--- src/rtl/weight_fifo_pkg.sv ---
// Shared types and helpers for the weight FIFO write-side controller.
package weight_fifo_pkg;

  // Controller state
  typedef enum logic [1:0] {
    IDLE  = 2'd0,
    ISSUE = 2'd1,
    DRAIN = 2'd2,
    DONE  = 2'd3
  } wfi_state_e;

  // Default weight-memory read latency
  localparam int WFI_RD_LAT = 1;

  // Bits needed to hold a count in 0..n-1 (never less than one bit)
  function automatic int cnt_w(input int n);
    return (n < 2) ? 1 : $clog2(n);
  endfunction

endpackage

--- src/rtl/lane_skew_delay.sv ---
// Per-lane FIFO write enable generation: lane i sees the data-valid bit
// delayed by i cycles when skewed, or undelayed when all lanes run together.
module lane_skew_delay #(
  parameter int FIFO_WIDTH = 16
) (
  input  logic                  clk,
  input  logic                  rstn,
  input  logic                  clr,
  input  logic                  vld,
  input  logic                  skew,
  output logic [FIFO_WIDTH-1:0] en
);

  generate
    if (FIFO_WIDTH == 1) begin : g_single
      assign en = vld;
    end else begin : g_sr
      // sr[i] is vld delayed i cycles. Fed only while skewed so an unskewed
      // burst never leaves stale bits for a following skewed burst.
      logic [FIFO_WIDTH-1:1] sr;

      // Diagonal delay line, flushed synchronously on abort
      always_ff @(posedge clk or negedge rstn) begin
        if (!rstn) begin
          sr <= '0;
        end else if (clr) begin
          sr <= '0;
        end else begin
          sr[1] <= vld & skew;
          for (int i = 2; i < FIFO_WIDTH; i++) sr[i] <= sr[i-1];
        end
      end

      // Lane select: tap i of the delay line or the common valid
      always_comb begin
        en    = '0;
        en[0] = vld;
        for (int i = 1; i < FIFO_WIDTH; i++) en[i] = skew ? sr[i] : vld;
      end
    end
  endgenerate

endmodule

--- src/rtl/weight_fifo_in_ctrl.sv ---
// Write-side controller for the weight FIFO array: accepts a load command,
// issues a burst of weight-memory reads and raises per-lane FIFO write
// enables aligned to the memory read latency, optionally diagonally skewed.
module weight_fifo_in_ctrl
  import weight_fifo_pkg::*;
#(
  parameter  int FIFO_WIDTH = 16,
  parameter  int MAX_DEPTH  = 16,
  parameter  int ADDR_WIDTH = 10,
  parameter  int RD_LAT     = WFI_RD_LAT,
  localparam int LEN_WIDTH  = $clog2(MAX_DEPTH) + 1
) (
  input  logic                  clk,
  input  logic                  rstn,
  input  logic                  start_valid,
  output logic                  start_ready,
  input  logic [ADDR_WIDTH-1:0] cfg_base,
  input  logic [LEN_WIDTH-1:0]  cfg_len,
  input  logic                  cfg_skew,
  input  logic                  abort,
  output logic                  mem_rd_en,
  output logic [ADDR_WIDTH-1:0] mem_rd_addr,
  output logic [FIFO_WIDTH-1:0] fifo_en,
  output logic                  busy,
  output logic                  done
);

  // Drain counter must hold RD_LAT + (FIFO_WIDTH-1) - 1
  localparam int DW = cnt_w(RD_LAT + FIFO_WIDTH);

  wfi_state_e            state;
  logic [LEN_WIDTH-1:0]  rem;        // issues left after the current one
  logic [DW-1:0]         drain_cnt;  // cycles left after the current one
  logic                  skew_q;
  logic [LEN_WIDTH-1:0]  lc_in;
  logic                  flush;
  logic [RD_LAT-1:0]     vld_pipe;
  logic                  dv;

  assign start_ready = (state == IDLE);
  assign flush       = abort && (state != IDLE);

  // Requested length clamped to the FIFO depth
  assign lc_in = (cfg_len > LEN_WIDTH'(MAX_DEPTH)) ? LEN_WIDTH'(MAX_DEPTH) : cfg_len;

  // Burst sequencer with registered read strobe, address, busy and done
  always_ff @(posedge clk or negedge rstn) begin
    if (!rstn) begin
      state       <= IDLE;
      mem_rd_en   <= 1'b0;
      mem_rd_addr <= '0;
      busy        <= 1'b0;
      done        <= 1'b0;
      rem         <= '0;
      drain_cnt   <= '0;
      skew_q      <= 1'b0;
    end else begin
      case (state)
        IDLE: begin
          // abort is ignored here; a start in the same cycle still wins
          if (start_valid) begin
            skew_q <= cfg_skew;
            if (lc_in != '0) begin
              state       <= ISSUE;
              mem_rd_en   <= 1'b1;
              mem_rd_addr <= cfg_base;
              rem         <= lc_in - LEN_WIDTH'(1);
              busy        <= 1'b1;
            end else begin
              state <= DONE;
              done  <= 1'b1;
            end
          end
        end
        ISSUE: begin
          if (abort) begin
            state     <= IDLE;
            mem_rd_en <= 1'b0;
            busy      <= 1'b0;
          end else if (rem == '0) begin
            // Drain covers the read latency plus the skew ramp
            state     <= DRAIN;
            mem_rd_en <= 1'b0;
            drain_cnt <= DW'(RD_LAT - 1) + (skew_q ? DW'(FIFO_WIDTH - 1) : DW'(0));
          end else begin
            mem_rd_addr <= mem_rd_addr + ADDR_WIDTH'(1);
            rem         <= rem - LEN_WIDTH'(1);
          end
        end
        DRAIN: begin
          if (abort) begin
            state <= IDLE;
            busy  <= 1'b0;
          end else if (drain_cnt == '0) begin
            state <= DONE;
            busy  <= 1'b0;
            done  <= 1'b1;
          end else begin
            drain_cnt <= drain_cnt - DW'(1);
          end
        end
        DONE: begin
          state <= IDLE;
          done  <= 1'b0;
        end
        default: begin
          state     <= IDLE;
          mem_rd_en <= 1'b0;
          busy      <= 1'b0;
          done      <= 1'b0;
        end
      endcase
    end
  end

  // Read-latency delay of the read strobe; flushing drops in-flight reads
  always_ff @(posedge clk or negedge rstn) begin
    if (!rstn) begin
      vld_pipe <= '0;
    end else if (flush) begin
      vld_pipe <= '0;
    end else begin
      vld_pipe[0] <= mem_rd_en;
      for (int i = 1; i < RD_LAT; i++) vld_pipe[i] <= vld_pipe[i-1];
    end
  end

  assign dv = vld_pipe[RD_LAT-1];

  lane_skew_delay #(
    .FIFO_WIDTH (FIFO_WIDTH)
  ) u_skew (
    .clk  (clk),
    .rstn (rstn),
    .clr  (flush),
    .vld  (dv),
    .skew (skew_q),
    .en   (fifo_en)
  );

endmodule

--- config.mk ---
export PLATFORM = ihp-sg13g2
export DESIGN_NAME = weight_fifo_in_ctrl
export DESIGN_NICKNAME = d
export VERILOG_FILES = /design/src/rtl/weight_fifo_pkg.sv /design/src/rtl/lane_skew_delay.sv /design/src/rtl/weight_fifo_in_ctrl.sv
export SDC_FILE = /design/constraint.sdc
export NUM_CORES = 1
export LEC_CHECK = 0
export BUFFER_PORTS_ARGS = -buffer_cell sg13g2_buf_1
export CAP_MARGIN = 20
export CORE_MARGIN = 18
export CORE_UTILIZATION = 50
export CTS_BUF_LIST = sg13g2_buf_4 sg13g2_buf_8 sg13g2_buf_16
export CTS_CLUSTER_DIAMETER = 40
export CTS_CLUSTER_SIZE = 8
export DETAILED_ROUTE_END_ITERATION = 6
export GPL_TIMING_DRIVEN = 0
export PLACE_DENSITY_LB_ADDON = 0.2
export SYNTH_ARGS = -nofsm -noshare
export SYNTH_HDL_FRONTEND = slang
export SYNTH_HIERARCHICAL = 1
export SYNTH_SLANG_ARGS = --single-unit
--- constraint.sdc ---
create_clock -name clk -period 3.1 [get_ports clk]
set_input_delay 0.465 -clock clk [delete_from_list [all_inputs] [get_ports clk]]
set_output_delay 0.465 -clock clk [all_outputs]
set_load 0.005 [all_outputs]
[After elaboration in Yosys (flattened, before gate mapping)]
Index checks and enable logic that the tools add are counted.
Operators by class
  bitwise gates (word level): 1
  equal/unequal tests: 15
  add/sub/neg operators: 4
  multiplexer cells: 55
  reduce and logical (&&, ||, !) cells: 17
  order comparisons: 1
Operator list (number)
  5-bit 2-to-1 mux: 9
  10-bit 2-to-1 mux: 4
  1-bit 2-to-1 mux: 27
  10-bit one-hot mux with 2 select lines: 1
  5-bit one-hot mux with 2 select lines: 2
  5-bit AND reduction: 4
  2-bit != test (second input constant): 9
  15-bit 2-to-1 mux: 1
  5-bit by 1-bit subtractor with 5-bit output (second input constant): 3
  2-bit 2-to-1 mux: 6
  10-bit by 1-bit adder with 10-bit output (second input constant): 1
  5-bit zero test: 2
  2-bit one-hot mux with 4 select lines: 1
  3-bit != test (second input constant): 2
  1-bit one-hot mux with 3 select lines: 2
  2-bit nonzero test: 3
  3-bit nonzero test: 2
  5-bit greater-than comparator (second input constant): 1
  5-bit nonzero test: 1
  2-bit == test (second input constant): 2
  4-bit 2-to-1 mux: 1
  4-bit AND reduction: 1
  3-bit AND reduction: 1
  2-bit by 1-bit == test with 1-bit output (second input constant): 1
  6 further kinds: 6
Storage, ports and cells
  bits in registers: 42
  bits of input ports: 20
  logic and storage cells: 103

[Longest topological paths before layout]
Gate-level depths: netlist of run 1.
  word-level depth: 6
  mapped depth: 7

[By module]
The synthesis of run 1 kept the hierarchy.
Modules (own cells, without submodules)
  weight_fifo_in_ctrl: times used 1, cells an instance 202, area each 3000.8 um2
  lane_skew_delay: times used 1, cells an instance 52, area each 1150.3 um2

[Worst setup path after synthesis of run 1]
OpenSTA, ideal clock, no wires.
  path type: input -> register
  start: in cfg_len[4]
  end: reg rem[4]
  stages on the path: 7
  data required time: 2.962 ns
  path slack: 1.863 ns
  library setup time: 0.138 ns
  arrival time: 1.098 ns
  cells stage by stage: buf_2 -> nor2_1 -> a21oi_1 -> a22oi_1 -> buf_1 -> a21oi_1 -> a221oi_1
Between the ends
  cells in the longest elaborated chain, start to end: 6
Ends and longest elaborated chain
  start, declared: RTL line weight_fifo_in_ctrl.sv:18  | input logic [LEN_WIDTH-1:0] cfg_len,
  5-bit greater-than comparator: RTL line weight_fifo_in_ctrl.sv:44  | assign lc_in = (cfg_len > LEN_WIDTH'(MAX_DEPTH)) ? LEN_WIDTH'(MAX_DEPTH) : cfg_len;
  5-bit 2-to-1 mux *: RTL line weight_fifo_in_ctrl.sv:44
  5-bit by 1-bit subtractor with 5-bit output: RTL line weight_fifo_in_ctrl.sv:67  | rem <= lc_in - LEN_WIDTH'(1);
  5-bit 2-to-1 mux: RTL line weight_fifo_in_ctrl.sv:63  | if (lc_in != '0) begin
  5-bit 2-to-1 mux: RTL line weight_fifo_in_ctrl.sv:61  | if (start_valid) begin
  5-bit one-hot mux with 2 select lines: RTL line weight_fifo_in_ctrl.sv:58  | case (state)
  end signal, assigned: RTL line weight_fifo_in_ctrl.sv:67
  end signal, assigned: RTL line weight_fifo_in_ctrl.sv:87  | rem <= rem - LEN_WIDTH'(1);
  end, declared: RTL line weight_fifo_in_ctrl.sv:32  | logic [LEN_WIDTH-1:0] rem;
Mark *: on every way between the ends. The rest lies on a longest branch, timed or not. The select of a mux whose other input is x is not followed.
A chain may end at the register's enable or synchronous reset.

[Worst setup path in the final report of run 1]
  start: reg skew_q
  end: out fifo_en[12]
Between the ends
  cells in the longest elaborated chain, start to end: 1
Ends and longest elaborated chain
  start, declared: RTL line weight_fifo_in_ctrl.sv:34  | logic skew_q;
  start signal, assigned: RTL line weight_fifo_in_ctrl.sv:62  | skew_q <= cfg_skew;
  1-bit 2-to-1 mux: RTL line lane_skew_delay.sv:38  | for (int i = 1; i < FIFO_WIDTH; i++) en[i] = skew ? sr[i] : vld;
  end, declared: RTL line weight_fifo_in_ctrl.sv:23  | output logic [FIFO_WIDTH-1:0] fifo_en,
No other way between the ends.

==> flow_summary.json, run 1 <==
{
  "clock_power_share": 0.120,
  "tritoncts": "done",
  "dr.pass1.iters": 4,
  "timing.slew.headroom": 0.8937,
  "dr.first_iter.drc_count": 138,
  "taps": 0,
  "gpl.final_weighted_congestion": 0.5044,
  "clock.fmax_ghz": 0.6271,
  "post_route_cells_drive_above_1_share": 0.07440,
  "fillers": 420,
  "placement_rows": 23,
  "post-dp-hpwl_um": 6089,
  "area.growth.synth_to_final_pct": 15.65,
  "detailed_place.area_um2": 4638,
  "timing.final.hold_violations": 0,
  "total_power_uw": 1986,
  "pin_count_of_the_biggest_net_entering_global_routing": 9,
  "hold_buffers": 0,
  "dpl_worst_slack_ns": 1.515,
  "die_h_um": 127.1,
  "finalMaxSlewViolations": 0,
  "cts.path.max_buffers": 2,
  "routed_wire_per_std_cell_um": 23.58,
  "grt_pass1_vias": 2079,
  "core_area_um2": 7887,
  "n_antenna_cell": 0,
  "hold_path_class": "reg -> reg",
  "final_nets": 352,
  "grt_util_all_layers": 0.07097,
  "dieWidth_um": 127.1,
  "global_route.overflow_total": 0,
  "seqPwrFrac": 0.546,
  "grt_first_pass_wirelength_um": 12790,
  "h-tree-depth": 3,
  "cp_num_buf_inv": 4,
  "regToRegStartpoint": "state[0]",
  "worst_clock_skew_ns": 0.004922,
  "internal_reg_to_reg_setup_slack_ns": 1.72,
  "internal_power_uw": 1413,
  "floorplan.initialDensity": 0.5263,
  "final_cell_area_um2": 4801,
  "finalHoldWorstSlack_ns": 0.2766,
  "synth.ff_latch_count": 42,
  "fp.dieArea_um2": 16160,
  "final_period_minus_worst_setup_slack_ns": 1.595,
  "synth.net_count": 274,
  "syn_avg_cell_area_um2": 16.34,
  "cellLeakagePower_uw": 0.2178,
  "max_stage_delay_ns": 0.22,
  "worstSkewPairLatency_ns": 0.23,
  "synth_sequential_area_ratio": 0.4957,
  "ir_worst_vdd_mv": 2.201,
  "holdPathEnd": "u_skew/g_sr.sr[7]",
  "cell_at_the_slowest_stage_of_the_critical_path": "dfrbpq_1",
  "hold_path_startpoint": "u_skew/g_sr.sr[6]",
  "p_comb_frac": 0.334,
  "multi_input_comb_area_um2": 1842,
  "pins_over_their_fanout_limit": 0,
  "cts_made_buffers": 9,
  "path_delay_family": "buffers and inverters",
  "syn_inst_count": 254,
  "timing.hold.worst_path_depth": 1,
  "layout_commonest_cell": "buf_1",
  "worst_setup_path_start_kind": "register",
  "cts_root_cell": "buf_4",
  "library_cells_used_by_synthesis": 30,
  "area.sequential_um2": 2058,
  "timing.critical_path.fanout_max": 8,
  "grt_setup_unrepaired": "no",
  "timing.final.setup_violations": 0,
  "min_period_over_period": 0.5144,
  "r2r-end": "drain_cnt[0]",
  "floorplan.io_pins": 50,
  "critical_path_required_ns": 2.63,
  "num_vias": 1975,
  "layout_setup_ws_ns": 1.505,
  "cts_post_setup_buffers_inserted": 0,
  "timing.critical_path.arrival_ns": 1.13,
  "post-route-drc-count": 0,
  "final_antenna_net_count": 0,
  "synthesis.area_um2": 4151,
  "crit_path_end_kind": "primary output",
  "finalWirelength_um": 7924,
  "maxCapViolations": 0,
  "final_cell_mix": "73 x buf_1, 42 x dfrbpq_1, 33 x o21ai_1",
  "yosysWarnings": 4,
  "cts.reportedPaths.clkPinSlew_ns": 0.04,
  "timing.critical_path.cells": "buf_8, nor2b_2, buf_8, buf_1, a21o_1, buf_1",
  "swShare": 0.2882,
  "critical_path_class": "reg -> out",
  "numClockSinks": 42,
  "initial_antenna_violation_count": 0,
  "drt-vias-per-instance": 5.878,
  "tightest_slew_ns": 0.2665,
  "cts_resized": 0,
  "cellPowerDensity_nw_per_um2": 413.6,
  "io_buffer_count": 48,
  "outcome": "finished, final reports clean",
  "setup-tns-final_ns": 0,
  "worstRegToRegCells": 7,
  "net-switching-power_uw": 572.4
}
## metal layers
metal,global-route usage,wire [µm]
Metal2,0.1942,4555
Metal3,0.1013,3258
Metal4,0,96
Metal5,0,14
## cell type report
class                      instances  share of cell area
buffer                            16             0.04006
clock buffer                       9             0.02721
clock inverter                     6            0.006803
inverter                          11             0.01247
multi-input combinational        185              0.3836
sequential                        42              0.4286
timing repair buffer              67              0.1013
## state kept, by name, indices dropped and copies added, names as in the netlist
signal / cells
skew_q: 1
drain_cnt: 5
dv: 1
mem_rd_addr: 10
state: 2
u_skew/g_sr.sr: 15
busy: 1
done: 1
rem: 5
mem_rd_en: 1
## synthesized netlist by cell type
cell type	count	area (µm²)
and3_1	1	12.70
buf_8	4	94.35
or2_1	4	36.29
nand4_1	2	21.77
a22oi_1	7	75.94
nand2_1	17	123.4
and4_1	1	14.52
nor2b_1	22	199.6
and2_1	4	36.29
nor2b_2	3	38.10
mux2_1	6	108.9
nor3_1	2	18.14
or3_1	2	25.40
a21oi_1	25	226.8
a21o_1	19	241.3
a221oi_1	3	43.55
xnor2_1	2	29.03
nor4_2	1	21.77
a21oi_2	1	14.52
nor2_1	17	123.4
buf_2	6	54.43
o21ai_1	33	299.4
nand2b_1	5	45.36
nand3b_1	1	12.70
and4_2	1	16.33
dfrbpq_1	42	2058
nand3_1	5	45.36
nor4_1	1	10.89
inv_1	11	59.88
buf_1	6	43.55
## how the worst max path moves through the flow
| stage | startpoint | endpoint | slack [ns] | cells after the start |
|---|---|---|---|---|
| 5_1_grt | skew_q | fifo_en[14] | 1.39 | 6 |
| 4_1_cts | skew_q | fifo_en[12] | 1.48 | 6 |
| 3_3_place_gp | rstn | mem_rd_en | 1.35 | 1 |
| 3_5_place_dp | cfg_len[4] | mem_rd_addr[0] | 1.52 | 9 |
| 2_1_floorplan | cfg_len[4] | rem[4] | 1.86 | 7 |
| 6_report | skew_q | fifo_en[12] | 1.51 | 6 |
## metrics by stage
stage                     utilization  instances
after floorplan                     -        254
after global placement         0.5705        302
after detailed placement       0.5880        321
after CTS                      0.6087        336
after global routing           0.6087        336
final                          0.6087        336
## worst reg2reg max path: stages (launching register included)
cell,delay (ns)
dfrbpq_1,0.20
buf_8,0.08
buf_1,0.16
nor2b_2,0.23
nand3_1,0.18
a21oi_2,0.20
a21oi_1,0.11
a21oi_1,0.09
## logic make-up (layout without fill, tap and decap cells)
kind of cell    Yosys count  after routing  share of synthesized area
xor+xnor                  2              2                   0.006993
buf+inv                  27            109                    0.06076
flops                    42             42                     0.4957
mux                       6              6                    0.02623
simple gates             89             89                     0.1932
compound gates           88             88                     0.2172
## power by group through the flow
stage / Combinational (µW) / Clock [µW] / Sequential, µW
CTS: 673 / 245 / 1090
floorplan: 444 / 0 / 1070
finish: 664 / 238 / 1080
global placement: 631 / 0 / 1090
detailed placement: 668 / 0 / 1090
global route: 749 / 265 / 1100
Note: power is estimated with default switching activity, not from simulation.
==> inputs of run 2 (changes only) <==
==> constraint.sdc (replaced) <==
create_clock -name clk -period 1.48 [get_ports clk]
set_input_delay 0.222 -clock clk [delete_from_list [all_inputs] [get_ports clk]]
set_output_delay 0.222 -clock clk [all_outputs]
set_load 0.005 [all_outputs]
==> flow_summary.json, run 2 (same netlist as run 1, synthesis figures left out) <==
{
  "die_h_um": 127.1,
  "cts.reportedPaths.clkPinSlew_ns": 0.05,
  "hold_path_startpoint": "cfg_skew",
  "final_cell_mix": "75 x buf_1, 42 x dfrbpq_1, 33 x o21ai_1",
  "fillers": 419,
  "timing.final.setup_violations": 0,
  "r2r-end": "mem_rd_addr[5]",
  "routed_wire_per_std_cell_um": 23.54,
  "dp_cell_count": 321,
  "crit_path_end_kind": "register",
  "cts.path.max_buffers": 2,
  "fp.dieArea_um2": 16160,
  "timing.final.hold_violations": 0,
  "ir_worst_vdd_mv": 4.602,
  "core_area_um2": 7887,
  "grt_first_pass_wirelength_um": 12790,
  "cts_made_buffers": 9,
  "largest_reg_flops": 15,
  "final_nets": 354,
  "final_period_minus_worst_setup_slack_ns": 1.367,
  "outcome": "finished, final reports clean",
  "floorplan.io_pins": 50,
  "grt_pass1_vias": 2079,
  "finalWirelength_um": 7955,
  "post_route_cells_drive_above_1_share": 0.07692,
  "taps": 0,
  "timing.critical_path.arrival_ns": 1.46,
  "clock_power_share": 0.120,
  "gpl.final_weighted_congestion": 0.5044,
  "num_vias": 1972,
  "dr.first_iter.drc_count": 135,
  "pin_count_of_the_biggest_net_entering_global_routing": 9,
  "internal_power_uw": 2966,
  "n_antenna_cell": 0,
  "layout_commonest_cell": "buf_1",
  "setup-tns-final_ns": 0,
  "regToRegStartpoint": "state[0]",
  "global_route.overflow_total": 0,
  "timing.critical_path.fanout_max": 8,
  "net-switching-power_uw": 1204,
  "tightest_slew_ns": 0.2448,
  "largest_registers": "u_skew/g_sr.sr: 15 flops, mem_rd_addr: 10 flops",
  "swShare": 0.2888,
  "initial_antenna_violation_count": 0,
  "layout.cells.non_filler": 338,
  "min_period_over_period": 0.9234,
  "critical_path_class": "reg -> reg",
  "grt_util_all_layers": 0.07097,
  "seqPwrFrac": 0.544,
  "holdPathEnd": "skew_q",
  "dr.pass1.iters": 4,
  "tritoncts": "done",
  "timing.hold.worst_path_depth": 2,
  "drt-vias-per-instance": 5.834,
  "worstRegToRegCells": 9,
  "maxCapViolations": 0,
  "pins_over_their_fanout_limit": 0,
  "max_layer_used": "Metal4",
  "registers.top_by_ff_count": "u_skew/g_sr.sr",
  "floorplan.initialDensity": 0.5263,
  "post-dp-hpwl_um": 6089,
  "finalMaxSlewViolations": 0,
  "hold_path_class": "in -> reg",
  "clock.fmax_ghz": 0.7317,
  "worst_setup_path_start_kind": "register",
  "timing.slew.headroom": 0.9024,
  "wl_metal3_um": 3272,
  "metal4RoutedLength_um": 81,
  "final_util": 0.6110,
  "cts_root_cell": "buf_4",
  "area.growth.synth_to_final_pct": 16.08,
  "cellPowerDensity_nw_per_um2": 865.5,
  "cellLeakagePower_uw": 0.2170,
  "final_antenna_net_count": 0,
  "cp-startpoint": "state[0]",
  "numClockSinks": 42,
  "internal_reg_to_reg_setup_slack_ns": 0.11,
  "p_comb_frac": 0.336,
  "grt_setup_unrepaired": "no",
  "worstSkewPairLatency_ns": 0.23,
  "critical_path_required_ns": 1.57,
  "metal2Wirelength_um": 4601,
  "worst_clock_skew_ns": 0.004828,
  "placement_rows": 23,
  "dieWidth_um": 127.1,
  "h-tree-depth": 3,
  "io_buffer_count": 48,
  "post-route-drc-count": 0
}
-- run 2: cell count changes in the layout (fill, tap and decap cells not counted) --
cell / change
buf_1: +2
nor2_1: -1
nor2_2: +1
-- run 2: cell type report --
cell class,count,area (µm²),share of cell area
plain buffers,16,192.3,0.03991
clock buffers,9,130.6,0.02711
clock inverters,6,32.66,0.006777
inverters,11,59.88,0.01242
multi-input cells,185,1845,0.3829
flip-flops and latches,42,2058,0.4270
repair buffers,69,500.8,0.1039
-- run 2: how the worst max path moves through the flow --
| stage | end | slack, ns |
|---|---|---|
| after floorplan | mem_rd_addr[9] | 0.36 |
| after global placement | mem_rd_en | -0.03 |
| after detailed placement | u_skew/g_sr.sr[12] | 0.12 |
| after CTS | u_skew/g_sr.sr[12] | 0.1 |
| after global routing | mem_rd_addr[5] | 0.004 |
| final | mem_rd_addr[5] | 0.11 |
-- run 2: repair_timing --
action | 4_1_cts | 5_1_grt
setup endpoints to repair | 0 | 4
hold buffers | 0 | 0
endpoints found under the hold margin | 0 | 0
setup buffers | 0 | 2
resized for setup | 0 | 1
-- run 2: power by group through the flow --
stage                     combinational, µW  clock, µW  sequential (µW)
after global routing                   1580        556             2310
after detailed placement               1400          0             2290
after floorplan                         930          0             2240
after global placement                 1320          0             2290
after CTS                              1410        513             2270
final                                  1400        498             2270
-- run 2: stage by stage --
step	hold WS (ns)	worst slack, ns	cell area, µm²	power, µW
CTS	0.1667	0.09939	4801	4196
global placement	0.2535	-0.02703	4500	3609
floorplan	0.2436	0.3591	4151	3168
detailed placement	0.2571	0.1243	4638	3690
global route	0.1552	0.004001	4819	4447
finish	0.1793	0.1133	4819	4171
-- run 2: per-layer routing --
layer | vias up | global-route usage
Metal5 | - | 0
Metal4 | 0 | 0
Metal3 | 17 | 0.1013
Metal2 | 880 | 0.1942
Metal1 | 1075 | -
-- run 2: worst max-delay path, stage by stage (launching register included) --
cell and delay, ns:
dfrbpq_1 0.20, buf_8 0.08, buf_1 0.16, nand2b_1 0.09
a21o_1 0.11, a21oi_1 0.09, buf_2 0.12, buf_1 0.18
a21oi_1 0.11, a21oi_1 0.09
==> inputs of run 3 (changes only) <==
--- a/config.mk
+++ b/config.mk
@@ -15,6 +15,8 @@
 export DETAILED_ROUTE_END_ITERATION = 6
 export GPL_TIMING_DRIVEN = 0
 export PLACE_DENSITY_LB_ADDON = 0.2
+export REMOVE_ABC_BUFFERS = 1
+export SKIP_CTS_REPAIR_TIMING = 1
 export SYNTH_ARGS = -nofsm -noshare
 export SYNTH_HDL_FRONTEND = slang
 export SYNTH_HIERARCHICAL = 1
==> constraint.sdc (replaced) <==
create_clock -name clk -period 1.4 [get_ports clk]
set_input_delay 0.21 -clock clk [delete_from_list [all_inputs] [get_ports clk]]
set_output_delay 0.21 -clock clk [all_outputs]
set_load 0.005 [all_outputs]
==> flow_summary.json, run 3 (same netlist as run 1, synthesis figures left out) <==
{
  "floorplan.io_pins": 50,
  "finalWirelength_um": 7848,
  "final_antenna_net_count": 0,
  "drt-vias-per-instance": 5.928,
  "most_frequent_cell_on_the_critical_path": "buf_4",
  "crit_path_end_kind": "register",
  "min_period_over_period": 0.9182,
  "initial_antenna_violation_count": 0,
  "maxCapViolations": 0,
  "multi_input_comb_area_um2": 1856,
  "grt_util_all_layers": 0.07071,
  "final_period_minus_worst_setup_slack_ns": 1.286,
  "max_stage_delay_ns": 0.23,
  "fillers": 457,
  "die_h_um": 127.1,
  "cts.path.max_buffers": 2,
  "registers.top_by_ff_count": "u_skew/g_sr.sr",
  "cts_root_cell": "buf_4",
  "dr.first_iter.drc_count": 78,
  "cellPowerDensity_nw_per_um2": 906.9,
  "finalHoldWorstSlack_ns": 0.1659,
  "largest_reg_flops": 15,
  "taps": 0,
  "hold_path_class": "in -> reg",
  "timing.final.setup_violations": 0,
  "final_cell_mix": "71 x buf_1, 42 x dfrbpq_1, 33 x o21ai_1",
  "setup-tns-final_ns": 0,
  "pins_over_their_fanout_limit": 0,
  "timing.critical_path.cells": "buf_4, nand2b_2, buf_4, mux2_2, nor2_2, a21oi_1, a221oi_1",
  "fp.dieArea_um2": 16160,
  "path_delay_family": "buffers and inverters",
  "tritoncts": "done",
  "worstSkewPairLatency_ns": 0.23,
  "grt_pass1_vias": 2077,
  "grt_first_pass_wirelength_um": 12620,
  "global_route.overflow_total": 0,
  "ir_worst_vdd_mv": 10.09,
  "critical_path_required_ns": 1.48,
  "n_antenna_cell": 0,
  "finalMaxSlewViolations": 0,
  "final_nets": 349,
  "worst_clock_skew_ns": 0.004222,
  "numClockSinks": 42,
  "timing.critical_path.arrival_ns": 1.37,
  "regToRegStartpoint": "state[1]",
  "cp_num_buf_inv": 2,
  "cts.reportedPaths.clkPinSlew_ns": 0.04,
  "io_buffer_count": 49,
  "timing.hold.worst_path_depth": 2,
  "r2r-end": "rem[4]",
  "post-dp-hpwl_um": 5988,
  "pin_count_of_the_biggest_net_entering_global_routing": 9,
  "worst_setup_path_start_kind": "register",
  "cts_made_buffers": 9,
  "cell_at_the_slowest_stage_of_the_critical_path": "dfrbpq_1",
  "dr.pass1.iters": 4,
  "h-tree-depth": 3,
  "timing.critical_path.fanout_max": 8,
  "tightest_slew_ns": 0.2465,
  "area.growth.synth_to_final_pct": 14.42,
  "worstRegToRegCells": 7,
  "floorplan.initialDensity": 0.5263,
  "placement_rows": 23,
  "critical_path_class": "reg -> reg",
  "outcome": "finished, final reports clean",
  "largest_registers": "u_skew/g_sr.sr: 15 flops, mem_rd_addr: 10 flops",
  "routed_wire_per_std_cell_um": 23.57,
  "dieWidth_um": 127.1,
  "internal_reg_to_reg_setup_slack_ns": 0.11,
  "layout_commonest_cell": "buf_1",
  "core_area_um2": 7887,
  "holdPathEnd": "skew_q",
  "timing.slew.headroom": 0.9017,
  "clock.fmax_ghz": 0.7779,
  "num_vias": 1974,
  "cellLeakagePower_uw": 0.2122,
  "timing.final.hold_violations": 0,
  "post_route_cells_drive_above_1_share": 0.08408,
  "gpl.final_weighted_congestion": 0.4931,
  "post-route-drc-count": 0,
  "area.sequential_um2": 2058,
  "grt_setup_unrepaired": "no",
  "hold_path_startpoint": "cfg_skew"
}
-- run 3: cell types whose count changed in the layout (fill, tap and decap cells not counted), sizes merged --
cell  change
buf       -5
-- run 3: how the worst max path moves through the flow --
stage / start / to / slack, ns / depth (start not counted)
finish: state[1] / rem[4] / 0.11 / 7
global route: skew_q / fifo_en[6] / 0.005 / 5
CTS: state[0] / rem[4] / -0.23 / 7
detailed placement: state[0] / rem[4] / -0.21 / 7
global placement: state[0] / rem[4] / -0.24 / 4
floorplan: state[0] / mem_rd_addr[4] / 0.1 / 5
-- run 3: through the flow --
stage	instances	total power, µW	utilization	area, µm²	worst slack [ns]
floorplan	238	3200	-	3959	0.09752
global placement	287	3647	0.5470	4315	-0.2425
detailed placement	313	3769	0.5710	4503	-0.2094
CTS	328	4293	0.5917	4667	-0.2253
global route	333	4605	0.6023	4750	0.005435
finish	333	4308	0.6023	4750	0.1145
-- run 3: worst reg2reg max path, delay by kind of cell, from the launching register on --
family                 cells  stage delay (ns)
flip-flops                 1             0.23
buffers and inverters      2             0.27
AND/OR/NAND/NOR            2             0.21
multiplexers               1             0.22
AO/OA/AOI/OAI              2             0.21
-- run 3: final cells by class --
type / instances / area share
sequential: 42 / 0.4332
multi-input combinational: 185 / 0.3908
timing repair buffer: 80 / 0.1291
clock buffer: 9 / 0.02750
inverter: 11 / 0.01261
clock inverter: 6 / 0.006875
-- run 3: layer usage --
layer,routed length (µm),part of all wire,up-vias,global-route usage
Metal4,92,0.012,0,0
Metal2,4320,0.55,882,0.1830
Metal1,-,-,1065,-
Metal3,3436,0.44,27,0.1089
Metal5,0,0,-,0
-- run 3: where the power goes --
group | internal (µW) | switching (µW) | total, µW
sequential | 2180 | 227 | 2410
combinational | 639 | 744 | 1380
clock | 249 | 269 | 517
total | 3070 | 1240 | 4310
